`config.mk`:
```
export PLATFORM = ihp-sg13g2
export DESIGN_NAME = password_lock_controller
export DESIGN_NICKNAME = d
export VERILOG_FILES = /design/src/rtl/password_pkg.sv /design/src/rtl/press_sync.sv /design/src/rtl/password_lock_controller.sv
export SDC_FILE = /design/constraint.sdc
export NUM_CORES = 1
export LEC_CHECK = 0
export ABC_AREA = 1
export BUFFER_PORTS_ARGS = -buffer_cell sg13g2_buf_2
export CAP_MARGIN = 10
export CORE_UTILIZATION = 35
export CTS_BUF_LIST = sg13g2_buf_8 sg13g2_buf_16
export DETAILED_ROUTE_END_ITERATION = 6
export GPL_TIMING_DRIVEN = 0
export SYNTH_ARGS = -nofsm -noshare
export SYNTH_HDL_FRONTEND = slang
export SYNTH_HIERARCHICAL = 1
export SYNTH_SLANG_ARGS = --single-unit
```
`constraint.sdc`:
```
create_clock -name clk -period 1.4 [get_ports clk]
set_input_delay 0.28 -clock clk [delete_from_list [all_inputs] [get_ports clk]]
set_output_delay 0.28 -clock clk [all_outputs]
set_load 0.01 [all_outputs]
```
`src/rtl/password_pkg.sv`:
```
// Shared definitions for the keypad password lock.
// Holds the controller state encoding (also used by display/debug logic),
// the digit type, the default code length and a small sizing helper.
package password_pkg;

  localparam int unsigned DefaultDigits = 4;

  typedef logic [3:0] digit_t;

  // Fixed 3-bit encodings so external debug logic can decode the state.
  typedef enum logic [2:0] {
    StEmpty   = 3'd0,
    StEnroll  = 3'd1,
    StReady   = 3'd2,
    StEntry   = 3'd3,
    StCheck   = 3'd4,
    StOpen    = 3'd5,
    StLockout = 3'd6
  } lock_state_e;

  function automatic int unsigned max_u(input int unsigned a, input int unsigned b);
    return (a > b) ? a : b;
  endfunction

endpackage

```
`src/rtl/press_sync.sv`:
```
// Pushbutton synchronizer and press detector.
// Brings an asynchronous active-low button into the clk domain through three
// flops and emits a one-cycle pulse on each high-to-low transition.
//   clk     : clock
//   rst     : asynchronous active-low reset (flops reset to released = 1)
//   btn_n_i : raw active-low button
//   press_o : one-cycle press pulse
module press_sync (
  input  logic clk,
  input  logic rst,
  input  logic btn_n_i,
  output logic press_o
);

  // sync_q[0] = s0, sync_q[1] = s1, sync_q[2] = s2
  logic [2:0] sync_q;

  always_ff @(posedge clk or negedge rst) begin
    if (!rst) begin
      sync_q <= 3'b111;
    end else begin
      sync_q <= {sync_q[1:0], btn_n_i};
    end
  end

  // Only the falling edge counts, so a held button gives a single press.
  assign press_o = sync_q[2] & ~sync_q[1];

endmodule

```
`src/rtl/password_lock_controller.sv`:
```
// Keypad password lock sequencing controller.
// Enrolls a DIGITS-long code from switch digits, verifies entered codes,
// pulses admitted for ADMIT_CYCLES on a match and locks out for
// LOCKOUT_CYCLES after MAX_TRIES consecutive failures.
//   clk, rst     : clock, asynchronous active-low reset
//   confirm      : raw active-low pushbutton
//   input_data   : digit on the switches, sampled when a press is acted on
//   change_pw    : re-enroll request, honoured on a press while open
//   digit_value  : last captured digit (BCD display)
//   digit_index  : index of the next digit to capture
//   programmed   : a code has been enrolled
//   admitted     : code accepted
//   locked       : retry lockout active
//   fail_count   : consecutive failed checks
module password_lock_controller
  import password_pkg::*;
#(
  parameter int unsigned DIGITS         = DefaultDigits,
  parameter int unsigned MAX_TRIES      = 3,
  parameter int unsigned ADMIT_CYCLES   = 100,
  parameter int unsigned LOCKOUT_CYCLES = 500
) (
  input  logic                             clk,
  input  logic                             rst,
  input  logic                             confirm,
  input  logic [3:0]                       input_data,
  input  logic                             change_pw,
  output logic [3:0]                       digit_value,
  output logic [$clog2(DIGITS)-1:0]        digit_index,
  output logic                             programmed,
  output logic                             admitted,
  output logic                             locked,
  output logic [$clog2(MAX_TRIES+1)-1:0]   fail_count
);

  localparam int unsigned IdxW   = $clog2(DIGITS);
  localparam int unsigned FailW  = $clog2(MAX_TRIES + 1);
  localparam int unsigned TimerW = $clog2(max_u(ADMIT_CYCLES, LOCKOUT_CYCLES));

  localparam logic [IdxW-1:0]   LastIdx   = IdxW'(DIGITS - 1);
  localparam logic [FailW-1:0]  FailLimit = FailW'(MAX_TRIES);
  localparam logic [FailW-1:0]  FailLast  = FailW'(MAX_TRIES - 1);
  localparam logic [TimerW-1:0] AdmitLoad = TimerW'(ADMIT_CYCLES - 1);
  localparam logic [TimerW-1:0] LockLoad  = TimerW'(LOCKOUT_CYCLES - 1);

  logic press;

  lock_state_e        state_q, state_d;
  digit_t             target_q [DIGITS];
  digit_t             target_d [DIGITS];
  logic [IdxW-1:0]    idx_q, idx_d;
  logic               mismatch_q, mismatch_d;
  logic [TimerW-1:0]  timer_q, timer_d;
  logic [FailW-1:0]   fail_q, fail_d;
  logic               programmed_q, programmed_d;
  digit_t             digit_q, digit_d;
  logic               admitted_q, locked_q;

  press_sync u_press_sync (
    .clk     (clk),
    .rst     (rst),
    .btn_n_i (confirm),
    .press_o (press)
  );

  always_comb begin
    state_d      = state_q;
    target_d     = target_q;
    idx_d        = idx_q;
    mismatch_d   = mismatch_q;
    timer_d      = timer_q;
    fail_d       = fail_q;
    programmed_d = programmed_q;
    digit_d      = digit_q;

    case (state_q)
      StEmpty: begin
        if (press) begin
          target_d[0] = input_data;
          digit_d     = input_data;
          idx_d       = IdxW'(1);
          state_d     = StEnroll;
        end
      end

      StEnroll: begin
        if (press) begin
          target_d[idx_q] = input_data;
          digit_d         = input_data;
          if (idx_q == LastIdx) begin
            idx_d        = '0;
            programmed_d = 1'b1;
            state_d      = StReady;
          end else begin
            idx_d = idx_q + IdxW'(1);
          end
        end
      end

      StReady: begin
        if (press) begin
          mismatch_d = (input_data != target_q[0]);
          digit_d    = input_data;
          idx_d      = IdxW'(1);
          state_d    = StEntry;
        end
      end

      StEntry: begin
        if (press) begin
          mismatch_d = mismatch_q | (input_data != target_q[idx_q]);
          digit_d    = input_data;
          if (idx_q == LastIdx) begin
            idx_d   = '0;
            state_d = StCheck;
          end else begin
            idx_d = idx_q + IdxW'(1);
          end
        end
      end

      StCheck: begin
        if (!mismatch_q) begin
          fail_d  = '0;
          timer_d = AdmitLoad;
          state_d = StOpen;
        end else if (fail_q == FailLast) begin
          fail_d  = FailLimit;
          timer_d = LockLoad;
          state_d = StLockout;
        end else begin
          fail_d  = fail_q + FailW'(1);
          state_d = StReady;
        end
      end

      StOpen: begin
        // Expiry wins over a coincident press, which is then dropped.
        if (timer_q == '0) begin
          state_d = StReady;
        end else begin
          timer_d = timer_q - TimerW'(1);
          if (press && change_pw) begin
            idx_d   = '0;
            state_d = StEnroll;
          end
        end
      end

      StLockout: begin
        if (timer_q == '0) begin
          fail_d  = '0;
          state_d = StReady;
        end else begin
          timer_d = timer_q - TimerW'(1);
        end
      end

      default: begin
        state_d = StEmpty;
      end
    endcase
  end

  always_ff @(posedge clk or negedge rst) begin
    if (!rst) begin
      state_q      <= StEmpty;
      idx_q        <= '0;
      mismatch_q   <= 1'b0;
      timer_q      <= '0;
      fail_q       <= '0;
      programmed_q <= 1'b0;
      digit_q      <= '0;
      admitted_q   <= 1'b0;
      locked_q     <= 1'b0;
      for (int i = 0; i < int'(DIGITS); i++) begin
        target_q[i] <= '0;
      end
    end else begin
      state_q      <= state_d;
      target_q     <= target_d;
      idx_q        <= idx_d;
      mismatch_q   <= mismatch_d;
      timer_q      <= timer_d;
      fail_q       <= fail_d;
      programmed_q <= programmed_d;
      digit_q      <= digit_d;
      // Registered from next state so they track the state exactly.
      admitted_q   <= (state_d == StOpen);
      locked_q     <= (state_d == StLockout);
    end
  end

  assign digit_value = digit_q;
  assign digit_index = idx_q;
  assign programmed  = programmed_q;
  assign admitted    = admitted_q;
  assign locked      = locked_q;
  assign fail_count  = fail_q;

endmodule

```
* Word-level counts from Yosys, hierarchy flattened
Index checks and enable logic that the tools add are counted.
** Storage, ports and cells
- Bits in registers :: 43
- Input port bits :: 8
- Output and inout port bits :: 11
- Logic and storage cells :: 105
** Cells by class
- Add/sub/neg operators :: 3
- Magnitude comparators :: 2
- Eq/ne operators :: 23
- Mux-type cells :: 38
- Bitwise logic cells :: 4
- Reduce and logical (&&, ||, !) cells :: 21
** Operators by type and width (number)
- 3-bit two-way mux :: 11
- 9-bit two-way mux :: 3
- 3-bit one-hot mux with 7 select lines :: 1
- 9-bit one-hot mux with 2 select lines :: 1
- 16-bit bitwise mux :: 1
- 16-bit two-way mux :: 1
- 2-bit two-way mux :: 8
- 4-bit two-way mux :: 4
- 2-bit inequality test, second input constant :: 8
- 3-bit == test, second input constant :: 5
- 3-bit AND reduction :: 4
- 9-bit logical NOT :: 1
- 9-bit by 1-bit subtractor with 9-bit output, second input constant :: 1
- 4-bit binary-select mux with 2-bit select :: 1
- 4-bit demux with 2-bit select :: 1
- 4-bit inequality test :: 2
- 4-bit one-hot mux with 2 select lines :: 1
- 2-bit nonzero test :: 4
- 3-bit by 2-bit == test with 1-bit output, second input constant :: 2
- 2-bit one-hot mux with 3 select lines :: 1
- 2-bit AND reduction :: 3
- 2-bit OR reduction :: 3
- 5-bit AND reduction :: 1
- 2-bit by 1-bit adder with 2-bit output, second input constant :: 2
- 17 further kinds :: 21

* Longest topological paths before layout
Gate-level depths: netlist (run 1).
- Word-level depth :: 8
- Gate-level depth with buffers :: 11
- Gate-level depth less buffers :: 11

* Modules after synthesis
Netlist (run 1), hierarchy kept.
** By module, submodules not included
- password_lock_controller :: times used 1, cells each 272, area an instance 3831.9 µm², sequential area each 1959.6 µm²
- press_sync :: times used 1, cells each 6, area an instance 170.6 µm², sequential area each 147.0 µm²

* Worst setup path after synthesis (run 1)
OpenSTA, ideal clock, no wires.
- Kind :: register to register
- Start :: register timer_q[0]
- End :: register timer_q[1]
- Setup time :: 0.118 ns
- Data arrival time :: 1.138 ns
- Required time :: 1.282 ns
- Setup slack :: 0.143 ns
- Stages on the path, launching flop included :: 10
- Buffers on the path :: 1
- Clock period less this slack :: 1.257 ns
- Cell sequence :: dfrbpq_1 > nor2_2 > nand4_1 > nor3_2 > nand3_1 > o21ai_1 > buf_4 > nand2_2 > nor2_1 > nor2_1
** Between the ends
- Word-level cells in the longest chain between the ends :: 3
- Elaborated cells on any way between the ends :: 6
- Those cells by class :: 1 x add/sub; 1 x eq/ne; 2 x mux; 2 x reduce/logical
** Ends and longest elaborated chain
- start, declared :: line password_lock_controller.sv:53 : logic [TimerW-1:0] timer_q, timer_d;
- start signal, assigned :: line password_lock_controller.sv:184 : timer_q <= timer_d;
- 9-bit by 1-bit subtractor with 9-bit output or 9-bit logical NOT (tied branches)
- 9-bit two-way mux or 2-bit inequality test (tied branches)
- 9-bit one-hot mux with 2 select lines or 3-bit AND reduction (tied branches)
Parallel ways exist; a longest one is shown, timed or not. The select of a mux whose other input is x is not followed.
A chain may end at the register's enable or synchronous reset.

* Worst setup path after layout (run 1)
- Start :: register timer_q[0]
- End :: register timer_q[5]
The elaborated chain is that of the path after synthesis.

==> tab_implementation.tex, run 1 <==
\begin{tabular}{lr}
\hline
Metric & Value \\
\hline
\multicolumn{2}{l}{\textbf{Setup path}} \\
Depth of the worst register-to-register path & 12 \\
Maximum fanout encountered on the critical timing path & 8 \\
Critical Path End Type & register \\
Worst EP required & 1.46 ns \\
Critical Path Source Type & register \\
Arrival time of data at the critical path endpoint & 1.38 ns \\
Type of the worst setup path & reg -> reg \\
\multicolumn{2}{l}{\textbf{Die}} \\
IO Pins & 19 \\
Number of rows in the core area & 27 \\
Die Area & 20150 sq um \\
Initial core utilization & 0.3680 \\
Die width & 141.9 um \\
Well tap count & 0 \\
Standard cell core area & 10880 sq um \\
Vertical extent of the die & 141.9 um \\
\multicolumn{2}{l}{\textbf{GRT}} \\
Wire length of the first global-routing pass & around 11000 um \\
Maximum number of pins on one net before global-route repair & 9 \\
Number of antenna violations at the first check in global routing & 0 \\
Total routing resource utilization after global routing & 0.04999 \\
Number of global-route vias before repair & 1965 \\
Grt total ovfl & 0 \\
\multicolumn{2}{l}{\textbf{Routing}} \\
Residual antenna-violating net count after detailed routing & 0 \\
Final routed wire length divided by cell count & 20.37 um \\
Via Count & 1929 \\
Metal3 layer wire length in the routed design & approximately 3200 um \\
Number of DRC violations after detailed routing & 0 \\
Vias per cell & 5.657 \\
WL Metal2 & 3528 um \\
Drt total wl & 6945 um \\
First-pass detailed-route iteration total & 4 \\
Routed length on Metal4 & 209 um \\
Initial DRC Count & 126 \\
\multicolumn{2}{l}{\textbf{Yosys}} \\
Sequential cell area fraction in the yosys report & 0.5263 \\
Primary flip-flop cell chosen by synthesis mapping & dfrbpq\_1 \\
Cell taking the most area after synthesis & dfrbpq\_1 \\
Synthesized area per cell & 14.40 sq um \\
Number of distinct library cells after synthesis & 25 \\
Ranking of synthesized cells by instance count & 82 x nand2\_1, 43 x dfrbpq\_1, 33 x inv\_1, 28 x o21ai\_1, 27 x nor2\_1 \\
Number of storage elements in the synthesis netlist & 43 \\
Share of Yosys cell area claimed by the top area cell type & 0.5263 \\
Nets in the synthesized netlist & 286 \\
Biggest area contributors in the synthesized netlist & dfrbpq\_1 53\%, nand2\_1 15\%, o21ai\_1 6.3\%, nor2\_1 4.9\%, inv\_1 4.5\% \\
Syn. warnings & 4 \\
Mapped Cells & 278 \\
Netlist area before placement & 4003 sq um \\
Most numerous cell in the Yosys netlist & nand2\_1 \\
\multicolumn{2}{l}{\textbf{STA}} \\
Final clock period utilization by the worst path & 0.9424 \\
Relative slew slack & 0.9011 \\
Period minus WS final & approximately 1.3 ns \\
Layout Skew & 0.003940 ns \\
Slew at the pin closest to its max-slew limit & 0.2479 ns \\
Post-route worst setup slack & 0.08064 ns \\
Final slew viol count & 0 \\
Pins over their fanout limit & 0 \\
Final hold violation count & 0 \\
\# setup viols final & 0 \\
Timing-limited maximum frequency & 0.7579 GHz \\
\multicolumn{2}{l}{\textbf{Final layout}} \\
Area Growth Syn to Fin & 17.50\% \\
Fill cell instance count of the final layout & between 600 and 700 \\
Net total in the final layout & 346 \\
Layout cell share with drive strength beyond 1 & 0.1496 \\
Sequential cell area in the final layout & around 2100 sq um \\
Total inserted antenna cells & 0 \\
Multi-input logic area & between 1500 and 2000 sq um \\
\multicolumn{2}{l}{\textbf{Power}} \\
LEAKAGE & 406.9 nW \\
Power density over the cells & around 850 nW/um\^{}2 \\
Total power & roughly 0.004 W \\
Maximum ir drop on the vdd rail & around 6600 uV \\
\multicolumn{2}{l}{\textbf{CTS}} \\
Clock-pin slew of the registers on the worst-case setup and hold paths & 0.03 ns \\
Clock latency on the worst-skew pair & 0.18 ns \\
Number of CTS-inserted buffers & 9 \\
Number of H-tree branching levels & 3 \\
Hold\_buf cts & 0 \\
Clock tree root buffer cell & buf\_8 \\
Clk sinks & 43 \\
Clock tree from TritonCTS & built \\
Maximum count of clock buffers along a single path & 2 \\
\multicolumn{2}{l}{\textbf{Placed design}} \\
Worst slack after detailed placement & -0.2940 ns \\
Placed wire-length estimate & 5105 um \\
Routability Congestion & 0.4669 \\
Count of input and output buffers & 18 \\
\multicolumn{2}{l}{\textbf{Worst hold path}} \\
Cell depth of the worst hold path & 0 \\
Hold/Removal Path Class & reg -> reg \\
\multicolumn{2}{l}{\textbf{Job}} \\
Total of max-cap violations & 0 \\
\multicolumn{2}{l}{\textbf{Outcome}} \\
Outcome & complete, no violations \\
\hline
\end{tabular}
==> area by class of cell <==
cell class	count	share of cell area
repair buffers	49	0.09066
multi-input cells	197	0.3615
inverters	34	0.03974
plain buffers	4	0.008102
clock inverters	5	0.005787
flip-flops and latches	43	0.4491
clock buffers	9	0.04514
==> cell usage in the layout (no fill, tap or decap), types with 2 or more instances in the layout <==
cell type  synthesis  final
dfrbpq_1          43     40
nand2b_1           2      2
nor2_2             2      4
nand4_1            3      3
nor2_1            27     25
a22oi_1            3      3
buf_2              1     22
xor2_1             3      3
xnor2_1            4      4
o21ai_1           28     28
nand3_1           16     16
nand2_1           82     78
nand2_2            1      5
nor3_2             2      3
buf_1              2     28
nor2b_1            3      3
nor3_1             7      6
inv_1             33     38
buf_8              0     11
dfrbpq_2           0      3
a21oi_1           10     10
==> layer usage <==
metal | track usage | part of all wire | up-vias
Metal1 | - | - | 1051
Metal2 | 0.1158 | 0.51 | 834
Metal3 | 0.08698 | 0.46 | 44
Metal4 | 0 | 0.030 | 0
Metal5 | 0 | 0 | -
==> sequential cells by signal, indices dropped and copies added, names as in the netlist <==
name / flops
admitted: 1
digit_index: 2
digit_value: 4
fail_count: 2
locked: 1
mismatch_q: 1
programmed: 1
state_q: 3
target_q: 16
timer_q: 9
u_press_sync/sync_q: 3
==> cell families after synthesis <==
group	count (synthesis)	synth area share
AND/OR/NAND/NOR	148	0.2942
flip-flops	43	0.5263
AO/OA/AOI/OAI	42	0.09789
buffers and inverters	38	0.05621
XOR/XNOR	7	0.02539
==> worst max-delay path, stage by stage, from the launching register on <==
cell	delay, ns
dfrbpq_2	0.19
nor2_2	0.08
nand4_1	0.12
buf_2	0.11
nor3_2	0.07
nand3_1	0.11
o21ai_1	0.07
buf_4	0.12
buf_8	0.08
nand2_2	0.06
buf_8	0.09
nor2_1	0.06
nor2_1	0.04
==> timing repair <==
| item | CTS | global route |
|---|---|---|
| endpoints found under the setup margin | 10 | 11 |
| pin swaps | 4 | 6 |
| gates resized for setup | 7 | 12 |
| setup buffers | 6 | 14 |
| hold endpoints to repair | 0 | 0 |
==> final timing paths <==
kind                            slack, ns                   start                     end
worst min-delay path                 0.20  u_press_sync/sync_q[0]  u_press_sync/sync_q[1]
min in group asynchronous            0.45                     rst              state_q[2]
worst max register to register       0.08              timer_q[0]              timer_q[5]
worst max-delay path                 0.08              timer_q[0]              timer_q[5]
max in group asynchronous            0.63                     rst           fail_count[0]
worst min register to register       0.20  u_press_sync/sync_q[0]  u_press_sync/sync_q[1]
==> per-stage QoR <==
stage	hold WS [ns]	area (sq um)	setup TNS (ns)	utilization	instances
finish	0.1967	4703	0	0.4324	341
CTS	0.1968	4560	0	0.4193	328
global placement	0.1854	4166	-0.5043	0.3831	296
floorplan	0.1836	4003	0	-	278
detailed placement	0.1848	4253	-2.376	0.3911	308
global route	0.1903	4703	-0.03303	0.4324	341
==> power breakdown <==
group          total (W)  internal, W  switching (W)
sequential       0.00230      0.00213       0.000167
combinational   0.000908     0.000394       0.000514
clock           0.000803     0.000482       0.000320
Note: power is estimated with default switching activity, not from simulation.
==> run 2, diff against run 1 <==
- CORE_UTILIZATION: 35 -> 40
==> tab_implementation.tex, run 2 (same netlist as run 1, synthesis figures left out) <==
\begin{tabular}{lr}
\hline
Metric & Value \\
\hline
\multicolumn{2}{l}{\textbf{Final layout}} \\
Leading cell type in the layout, fill and taps excluded & nand2\_1 \\
Layout cell share with drive strength beyond 1 & 0.1518 (+0.002226) \\
Commonest cells after routing, fill and taps aside & 80 x nand2\_1, 39 x dfrbpq\_1, 37 x inv\_1 \\
Top reg by flops & target\_q \\
Largest register FFs & 16 (unchanged) \\
Fill cell instance count of the final layout & 599 (-12\%) \\
Net total in the final layout & 341 (-1.4\%) \\
Multi-input logic area & 1696 sq um (-0.21\%) \\
Non-Filler Instances & 336 (-1.5\%) \\
Total inserted antenna cells & 0 (unchanged) \\
Area Growth Syn to Fin & 16.91\% \\
Sequential cell area in the final layout & 2114 sq um (about the same) \\
\multicolumn{2}{l}{\textbf{Placed design}} \\
Routability Congestion & 0.4805 (+2.9\%) \\
Count of input and output buffers & 18 (unchanged) \\
Placed cell count & 307 (-0.32\%) \\
Placed wire-length estimate & 4952 um (-3.0\%) \\
Worst slack after detailed placement & -0.3527 ns (-0.05866 ns) \\
\multicolumn{2}{l}{\textbf{STA}} \\
Unrepaired setup endpoints after global routing & false \\
Post-route worst setup slack & 0.1358 ns (+0.05516 ns) \\
Final hold violation count & 0 (unchanged) \\
Slew at the pin closest to its max-slew limit & 0.2565 ns (+0.008580 ns) \\
Setup TNS after final layout & 0 ns (unchanged) \\
\# setup viols final & 0 (unchanged) \\
Final clock period utilization by the worst path & 0.9030 (-0.03940) \\
Layout Skew & 0.001873 ns (-0.002067 ns) \\
Timing-limited maximum frequency & 0.7910 GHz (+4.4\%) \\
Final slew viol count & 0 (unchanged) \\
Relative slew slack & 0.8977 (-0.003422) \\
Pins over their fanout limit & 0 (unchanged) \\
Period minus WS final & 1.264 ns (-0.05516 ns) \\
\multicolumn{2}{l}{\textbf{Setup path}} \\
Type of the worst setup path & reg -> reg \\
Arrival time of data at the critical path endpoint & 1.31 ns (-0.07 ns) \\
Maximum fanout encountered on the critical timing path & 6 (-2) \\
Critical Path Source Type & register \\
Worst EP required & 1.45 ns (about the same) \\
Critical Path End Type & register \\
\multicolumn{2}{l}{\textbf{Power}} \\
Maximum ir drop on the vdd rail & 7235 uV (+10\%) \\
LEAKAGE & 337.8 nW (-17\%) \\
Power density over the cells & 847.6 nW/um\^{}2 (-0.67\%) \\
Total power & 0.003966 W (-1.2\%) \\
\multicolumn{2}{l}{\textbf{Die}} \\
Number of rows in the core area & 26 (-3.7\%) \\
Die width & 135.0 um (-4.9\%) \\
Vertical extent of the die & 135.0 um (-4.9\%) \\
Standard cell core area & 9765 sq um (-10\%) \\
Initial core utilization & 0.4099 (+0.04185) \\
IO Pins & 19 (unchanged) \\
Well tap count & 0 (unchanged) \\
Die Area & 18230 sq um (-9.5\%) \\
\multicolumn{2}{l}{\textbf{Outcome}} \\
Outcome & complete, no violations \\
\multicolumn{2}{l}{\textbf{Routing}} \\
Drt total wl & 6846 um (-1.4\%) \\
Via Count & 1919 (-0.52\%) \\
Final routed wire length divided by cell count & 20.38 um (about the same) \\
Residual antenna-violating net count after detailed routing & 0 (unchanged) \\
WL Metal2 & 3574 um (+1.3\%) \\
Vias per cell & 5.711 (+0.96\%) \\
First-pass detailed-route iteration total & 4 (unchanged) \\
Routed length on Metal4 & 160 um (-23\%) \\
Number of DRC violations after detailed routing & 0 (unchanged) \\
Metal3 layer wire length in the routed design & 3111 um (-3.0\%) \\
Initial DRC Count & 102 (-19\%) \\
\multicolumn{2}{l}{\textbf{GRT}} \\
Wire length of the first global-routing pass & 10800 um (-3.0\%) \\
Number of antenna violations at the first check in global routing & 0 (unchanged) \\
Maximum number of pins on one net before global-route repair & 9 (unchanged) \\
Total routing resource utilization after global routing & 0.05371 (+0.003717) \\
Number of global-route vias before repair & 1871 (-4.8\%) \\
Grt total ovfl & 0 (unchanged) \\
\multicolumn{2}{l}{\textbf{CTS}} \\
Number of H-tree branching levels & 3 (unchanged) \\
Clock tree root buffer cell & buf\_8 \\
Hold\_buf cts & 0 (unchanged) \\
Clk sinks & 43 (unchanged) \\
Clock latency on the worst-skew pair & 0.17 ns (about the same) \\
Clock-pin slew of the registers on the worst-case setup and hold paths & 0.03 ns (about the same) \\
Maximum count of clock buffers along a single path & 2 (unchanged) \\
Number of CTS-inserted buffers & 9 (unchanged) \\
Clock tree from TritonCTS & built \\
\multicolumn{2}{l}{\textbf{Worst hold path}} \\
Hold/Removal Path Class & reg -> reg \\
\multicolumn{2}{l}{\textbf{Job}} \\
Total of max-cap violations & 0 (unchanged) \\
\hline
\end{tabular}
==> run 2: cell types whose count changed in the layout (fill, tap and decap cells not counted), sizes merged <==
| cell | delta |
|---|---|
| buf | -5 |
==> run 2: stage by stage <==
stage / hold WS (ns) / cell area, sq um / util
detailed placement: 0.1842 / 4246 / 0.4348
global placement: 0.1848 / 4166 / 0.4266
global route: 0.1924 / 4679 / 0.4792
CTS: 0.1919 / 4529 / 0.4638
floorplan: 0.1836 / 4003 / -
finish: 0.1918 / 4679 / 0.4792
==> run 2: timing repair <==
action,4_1_cts,5_1_grt
setup endpoints to repair,11,13
gates resized for setup,5,13
setup buffers,3,12
pin swaps,3,5
==> run 2: cell type report <==
type | instances | area share
inverter | 34 | 0.04033
timing repair buffer | 44 | 0.08608
clock buffer | 9 | 0.04537
buffer | 4 | 0.008143
sequential | 43 | 0.4517
multi-input combinational | 197 | 0.3625
clock inverter | 5 | 0.005816
==> run 2: critical path, cell delays in order, from the launching register on <==
cell and delay (ns):
dfrbpq_1 0.24, inv_1 0.12, nor3_2 0.22, inv_2 0.12, nor2_1 0.14, nor3_1 0.08, o21ai_1 0.08, nand2_1 0.09
nor2_1 0.06
==> run 2: per-layer routing <==
metal   global-route usage  up-vias  share of wire
Metal1                   -     1043              -
Metal2              0.1271      848           0.52
Metal3             0.09145       28           0.45
Metal4                   0        0          0.023
Metal5                   0        -              0
==> run 2: final timing paths <==
| check | from | to | slack, ns | cells after the start |
|---|---|---|---|---|
| min reg2reg | u_press_sync/sync_q[0] | u_press_sync/sync_q[1] | 0.19 | 0 |
| max in group asynchronous | rst | u_press_sync/sync_q[2] | 0.60 | 3 |
| min | u_press_sync/sync_q[0] | u_press_sync/sync_q[1] | 0.19 | 0 |
| max reg2reg | state_q[2] | locked | 0.14 | 8 |
| max | state_q[2] | locked | 0.14 | 8 |
| min in group asynchronous | rst | target_q[15] | 0.45 | 2 |
==> run 2: power breakdown <==
| part | switching, W | internal (W) | total, W |
|---|---|---|---|
| Combinational | 0.000501 | 0.000363 | 0.000864 |
| Clock | 0.000314 | 0.000482 | 0.000797 |
| Sequential | 0.000170 | 0.00214 | 0.00231 |
| Total | 0.000985 | 0.00298 | 0.00397 |
==> run 3, diff against run 2 <==
- PLACE_DENSITY_LB_ADDON: unset -> 0.12
==> tab_implementation.tex, run 3 (same netlist as run 1, synthesis figures left out) <==
\begin{tabular}{lr}
\hline
Metric & Value \\
\hline
\multicolumn{2}{l}{\textbf{CTS}} \\
Clk sinks & 43 (unchanged) \\
Clock tree root buffer cell & buf\_8 \\
Number of CTS-inserted buffers & 9 (unchanged) \\
Number of H-tree branching levels & 3 (unchanged) \\
Clock latency on the worst-skew pair & 0.18 ns (about the same) \\
Hold\_buf cts & 0 (unchanged) \\
Clock-pin slew of the registers on the worst-case setup and hold paths & 0.03 ns (about the same) \\
Clock tree from TritonCTS & built \\
Maximum count of clock buffers along a single path & 2 (unchanged) \\
\multicolumn{2}{l}{\textbf{Setup path}} \\
Register-to-Register Setup Slack & 0.06 ns (-0.08 ns) \\
Critical Path Source Type & register \\
Maximum fanout encountered on the critical timing path & 4 (-2) \\
Arrival time of data at the critical path endpoint & 1.41 ns (+0.10 ns) \\
Total buffers and inverters traversed by the critical path & 13 (+11) \\
CP Cell Sequence & buf\_1 -> buf\_1 -> buf\_1 -> buf\_1 -> buf\_1 -> buf\_1 -> buf\_1 -> buf\_1 -> buf\_1 -> buf\_1 -> buf\_1 -> buf\_1 -> buf\_1 -> nand2\_1 -> nand3\_1 -> nor2\_1 -> nor2\_1 \\
Crit-path slowest cell & dfrbpq\_2 \\
End point of the critical path & timer\_q[1] \\
Start of the worst register-to-register path & timer\_q[0] \\
Critical path's top delay family & buffers and inverters \\
Number of logic stages on the critical path including buffering & 17 (+9) \\
Destination of the worst register-to-register timing path & timer\_q[1] \\
Critical Path End Type & register \\
Most frequent CP cell & buf\_1 \\
Type of the worst setup path & reg -> reg \\
CP max stage delay & 0.20 ns (-0.04 ns) \\
Depth of the worst register-to-register path & 17 (+9) \\
Launching instance or port of the critical path & timer\_q[0] \\
Worst EP required & 1.46 ns (about the same) \\
\multicolumn{2}{l}{\textbf{GRT}} \\
Grt total ovfl & 0 (unchanged) \\
Metal3 routing resource usage after global routing & 0.09679 (+0.005344) \\
GR Layer Usage Metal4 & 0 (unchanged) \\
Maximum number of pins on one net before global-route repair & 9 (unchanged) \\
GR Metal2 Demand/Resource & 0.1476 (+0.02050) \\
Number of global-route vias before repair & 1996 (+6.7\%) \\
GRT busiest layer & Metal2 \\
Number of antenna violations at the first check in global routing & 0 (unchanged) \\
Wire length of the first global-routing pass & 11890 um (+10\%) \\
Total routing resource utilization after global routing & 0.05969 (+0.005980) \\
\multicolumn{2}{l}{\textbf{Outcome}} \\
Outcome & complete, no violations \\
\multicolumn{2}{l}{\textbf{Placed design}} \\
Routability Congestion & 0.4822 (+0.35\%) \\
Count of input and output buffers & 18 (unchanged) \\
Placed wire-length estimate & 5194 um (+4.9\%) \\
Post-Place Cell Area & 4253 sq um (+0.17\%) \\
\multicolumn{2}{l}{\textbf{Routing}} \\
First-pass detailed-route iteration total & 5 (+1) \\
Via Count & 1960 (+2.1\%) \\
Initial DRC Count & 71 (-30\%) \\
Vias per cell & 5.632 (-1.4\%) \\
Residual antenna-violating net count after detailed routing & 0 (unchanged) \\
Number of DRC violations after detailed routing & 0 (unchanged) \\
Drt total wl & 7421 um (+8.4\%) \\
Final routed wire length divided by cell count & 21.32 um (+4.7\%) \\
\multicolumn{2}{l}{\textbf{Power}} \\
Total power & 0.004014 W (+1.2\%) \\
Power density over the cells & 836.8 nW/um\^{}2 (-1.3\%) \\
LEAKAGE & 336.2 nW (-0.49\%) \\
Maximum ir drop on the vdd rail & 13260 uV (+83\%) \\
\multicolumn{2}{l}{\textbf{Die}} \\
Initial core utilization & 0.4099 (unchanged) \\
Vertical extent of the die & 135.0 um (unchanged) \\
Number of rows in the core area & 26 (unchanged) \\
Standard cell core area & 9765 sq um (unchanged) \\
IO Pins & 19 (unchanged) \\
Die Area & 18230 sq um (unchanged) \\
Well tap count & 0 (unchanged) \\
Die width & 135.0 um (unchanged) \\
\multicolumn{2}{l}{\textbf{STA}} \\
Layout Skew & 0.004003 ns (+0.002130 ns) \\
Unrepaired setup endpoints after global routing & true \\
Pins over their fanout limit & 0 (unchanged) \\
Slew at the pin closest to its max-slew limit & 0.2513 ns (-0.005252 ns) \\
Relative slew slack & 0.8998 (+0.002094) \\
Final hold violation count & 0 (unchanged) \\
\# setup viols final & 0 (unchanged) \\
Final slew viol count & 0 (unchanged) \\
Final clock period utilization by the worst path & 0.9605 (+0.05751) \\
Period minus WS final & 1.345 ns (+0.08052 ns) \\
Timing-limited maximum frequency & 0.7436 GHz (-6.0\%) \\
\multicolumn{2}{l}{\textbf{Final layout}} \\
Top reg by flops & target\_q \\
Fill cell instance count of the final layout & 583 (-2.7\%) \\
Sequential cell area in the final layout & 2112 sq um (about the same) \\
Area Growth Syn to Fin & 19.85\% \\
Post-route design area & 4797 sq um (+2.5\%) \\
Multi-input logic area & 1718 sq um (+1.3\%) \\
Layout cell share with drive strength beyond 1 & 0.1667 (+0.01488) \\
Total inserted antenna cells & 0 (unchanged) \\
Commonest cells after routing, fill and taps aside & 74 x nand2\_1, 40 x dfrbpq\_1, 36 x inv\_1 \\
Net total in the final layout & 353 (+3.5\%) \\
Leading cell type in the layout, fill and taps excluded & nand2\_1 \\
Largest register FFs & 16 (unchanged) \\
\multicolumn{2}{l}{\textbf{Worst hold path}} \\
Hold/Removal Path Class & reg -> reg \\
Hold Crit Start & u\_press\_sync/sync\_q[0] \\
\multicolumn{2}{l}{\textbf{Job}} \\
Total of max-cap violations & 0 (unchanged) \\
\hline
\end{tabular}
## run 3: cell types whose count changed in the layout (fill, tap and decap cells not counted), sizes merged
cell	previous run	this run
buf	57	69
## run 3: area by class of cell
cell class              instances  share of cell area
flip-flops and latches         43              0.4402
multi-input cells             197              0.3582
repair buffers                 56              0.1040
clock buffers                   9             0.04425
inverters                      34             0.03971
plain buffers                   4            0.007943
clock inverters                 5            0.005673
## run 3: through the flow
stage	instances	setup slack, ns	utilization	hold slack [ns]	setup TNS, ns
after floorplan	278	0.1433	-	0.1836	0
after global placement	296	-0.1446	0.4266	0.1854	-1.346
after detailed placement	308	-0.3984	0.4355	0.1842	-3.334
after CTS	325	0.001723	0.4645	0.1923	0
after global routing	348	-0.06226	0.4913	0.1936	-0.4579
final	348	0.05528	0.4913	0.1918	0
## run 3: worst reg2reg max path, stage by stage, from the launching register on
cell,delay (ns)
dfrbpq_2,0.20
buf_1,0.07
buf_1,0.06
buf_1,0.06
buf_1,0.06
buf_1,0.07
buf_1,0.07
buf_1,0.07
buf_1,0.07
buf_1,0.06
buf_1,0.06
buf_1,0.06
buf_1,0.06
buf_1,0.06
nand2_1,0.03
nand3_1,0.08
nor2_1,0.06
nor2_1,0.04
## run 3: worst min-delay path by stage
stage | to | slack (ns) | cells after the start
global placement | u_press_sync/sync_q[1] | 0.19 | 0
finish | u_press_sync/sync_q[1] | 0.19 | 0
detailed placement | u_press_sync/sync_q[1] | 0.18 | 0
CTS | u_press_sync/sync_q[1] | 0.19 | 0
global route | u_press_sync/sync_q[1] | 0.19 | 0
floorplan | u_press_sync/sync_q[1] | 0.18 | 0
## run 3: power by group
| group | switching [W] | internal, W | total (W) |
|---|---|---|---|
| sequential | 0.000173 | 0.00213 | 0.00231 |
| combinational | 0.000513 | 0.000372 | 0.000886 |
| clock | 0.000338 | 0.000483 | 0.000821 |
| total | 0.00102 | 0.00299 | 0.00401 |
## run 3: what timing repair did
item | CTS | global route
setup buffers | 3 | 23
resized for setup | 5 | 21
endpoints found under the setup margin | 11 | 14
pin swaps | 3 | 10
hold endpoints to repair | 0 | 0
## run 3: metal layers
layer	wire, um	part of all wire
Metal2	3925	0.53
Metal3	3304	0.45
Metal5	0	0
Metal4	191	0.026
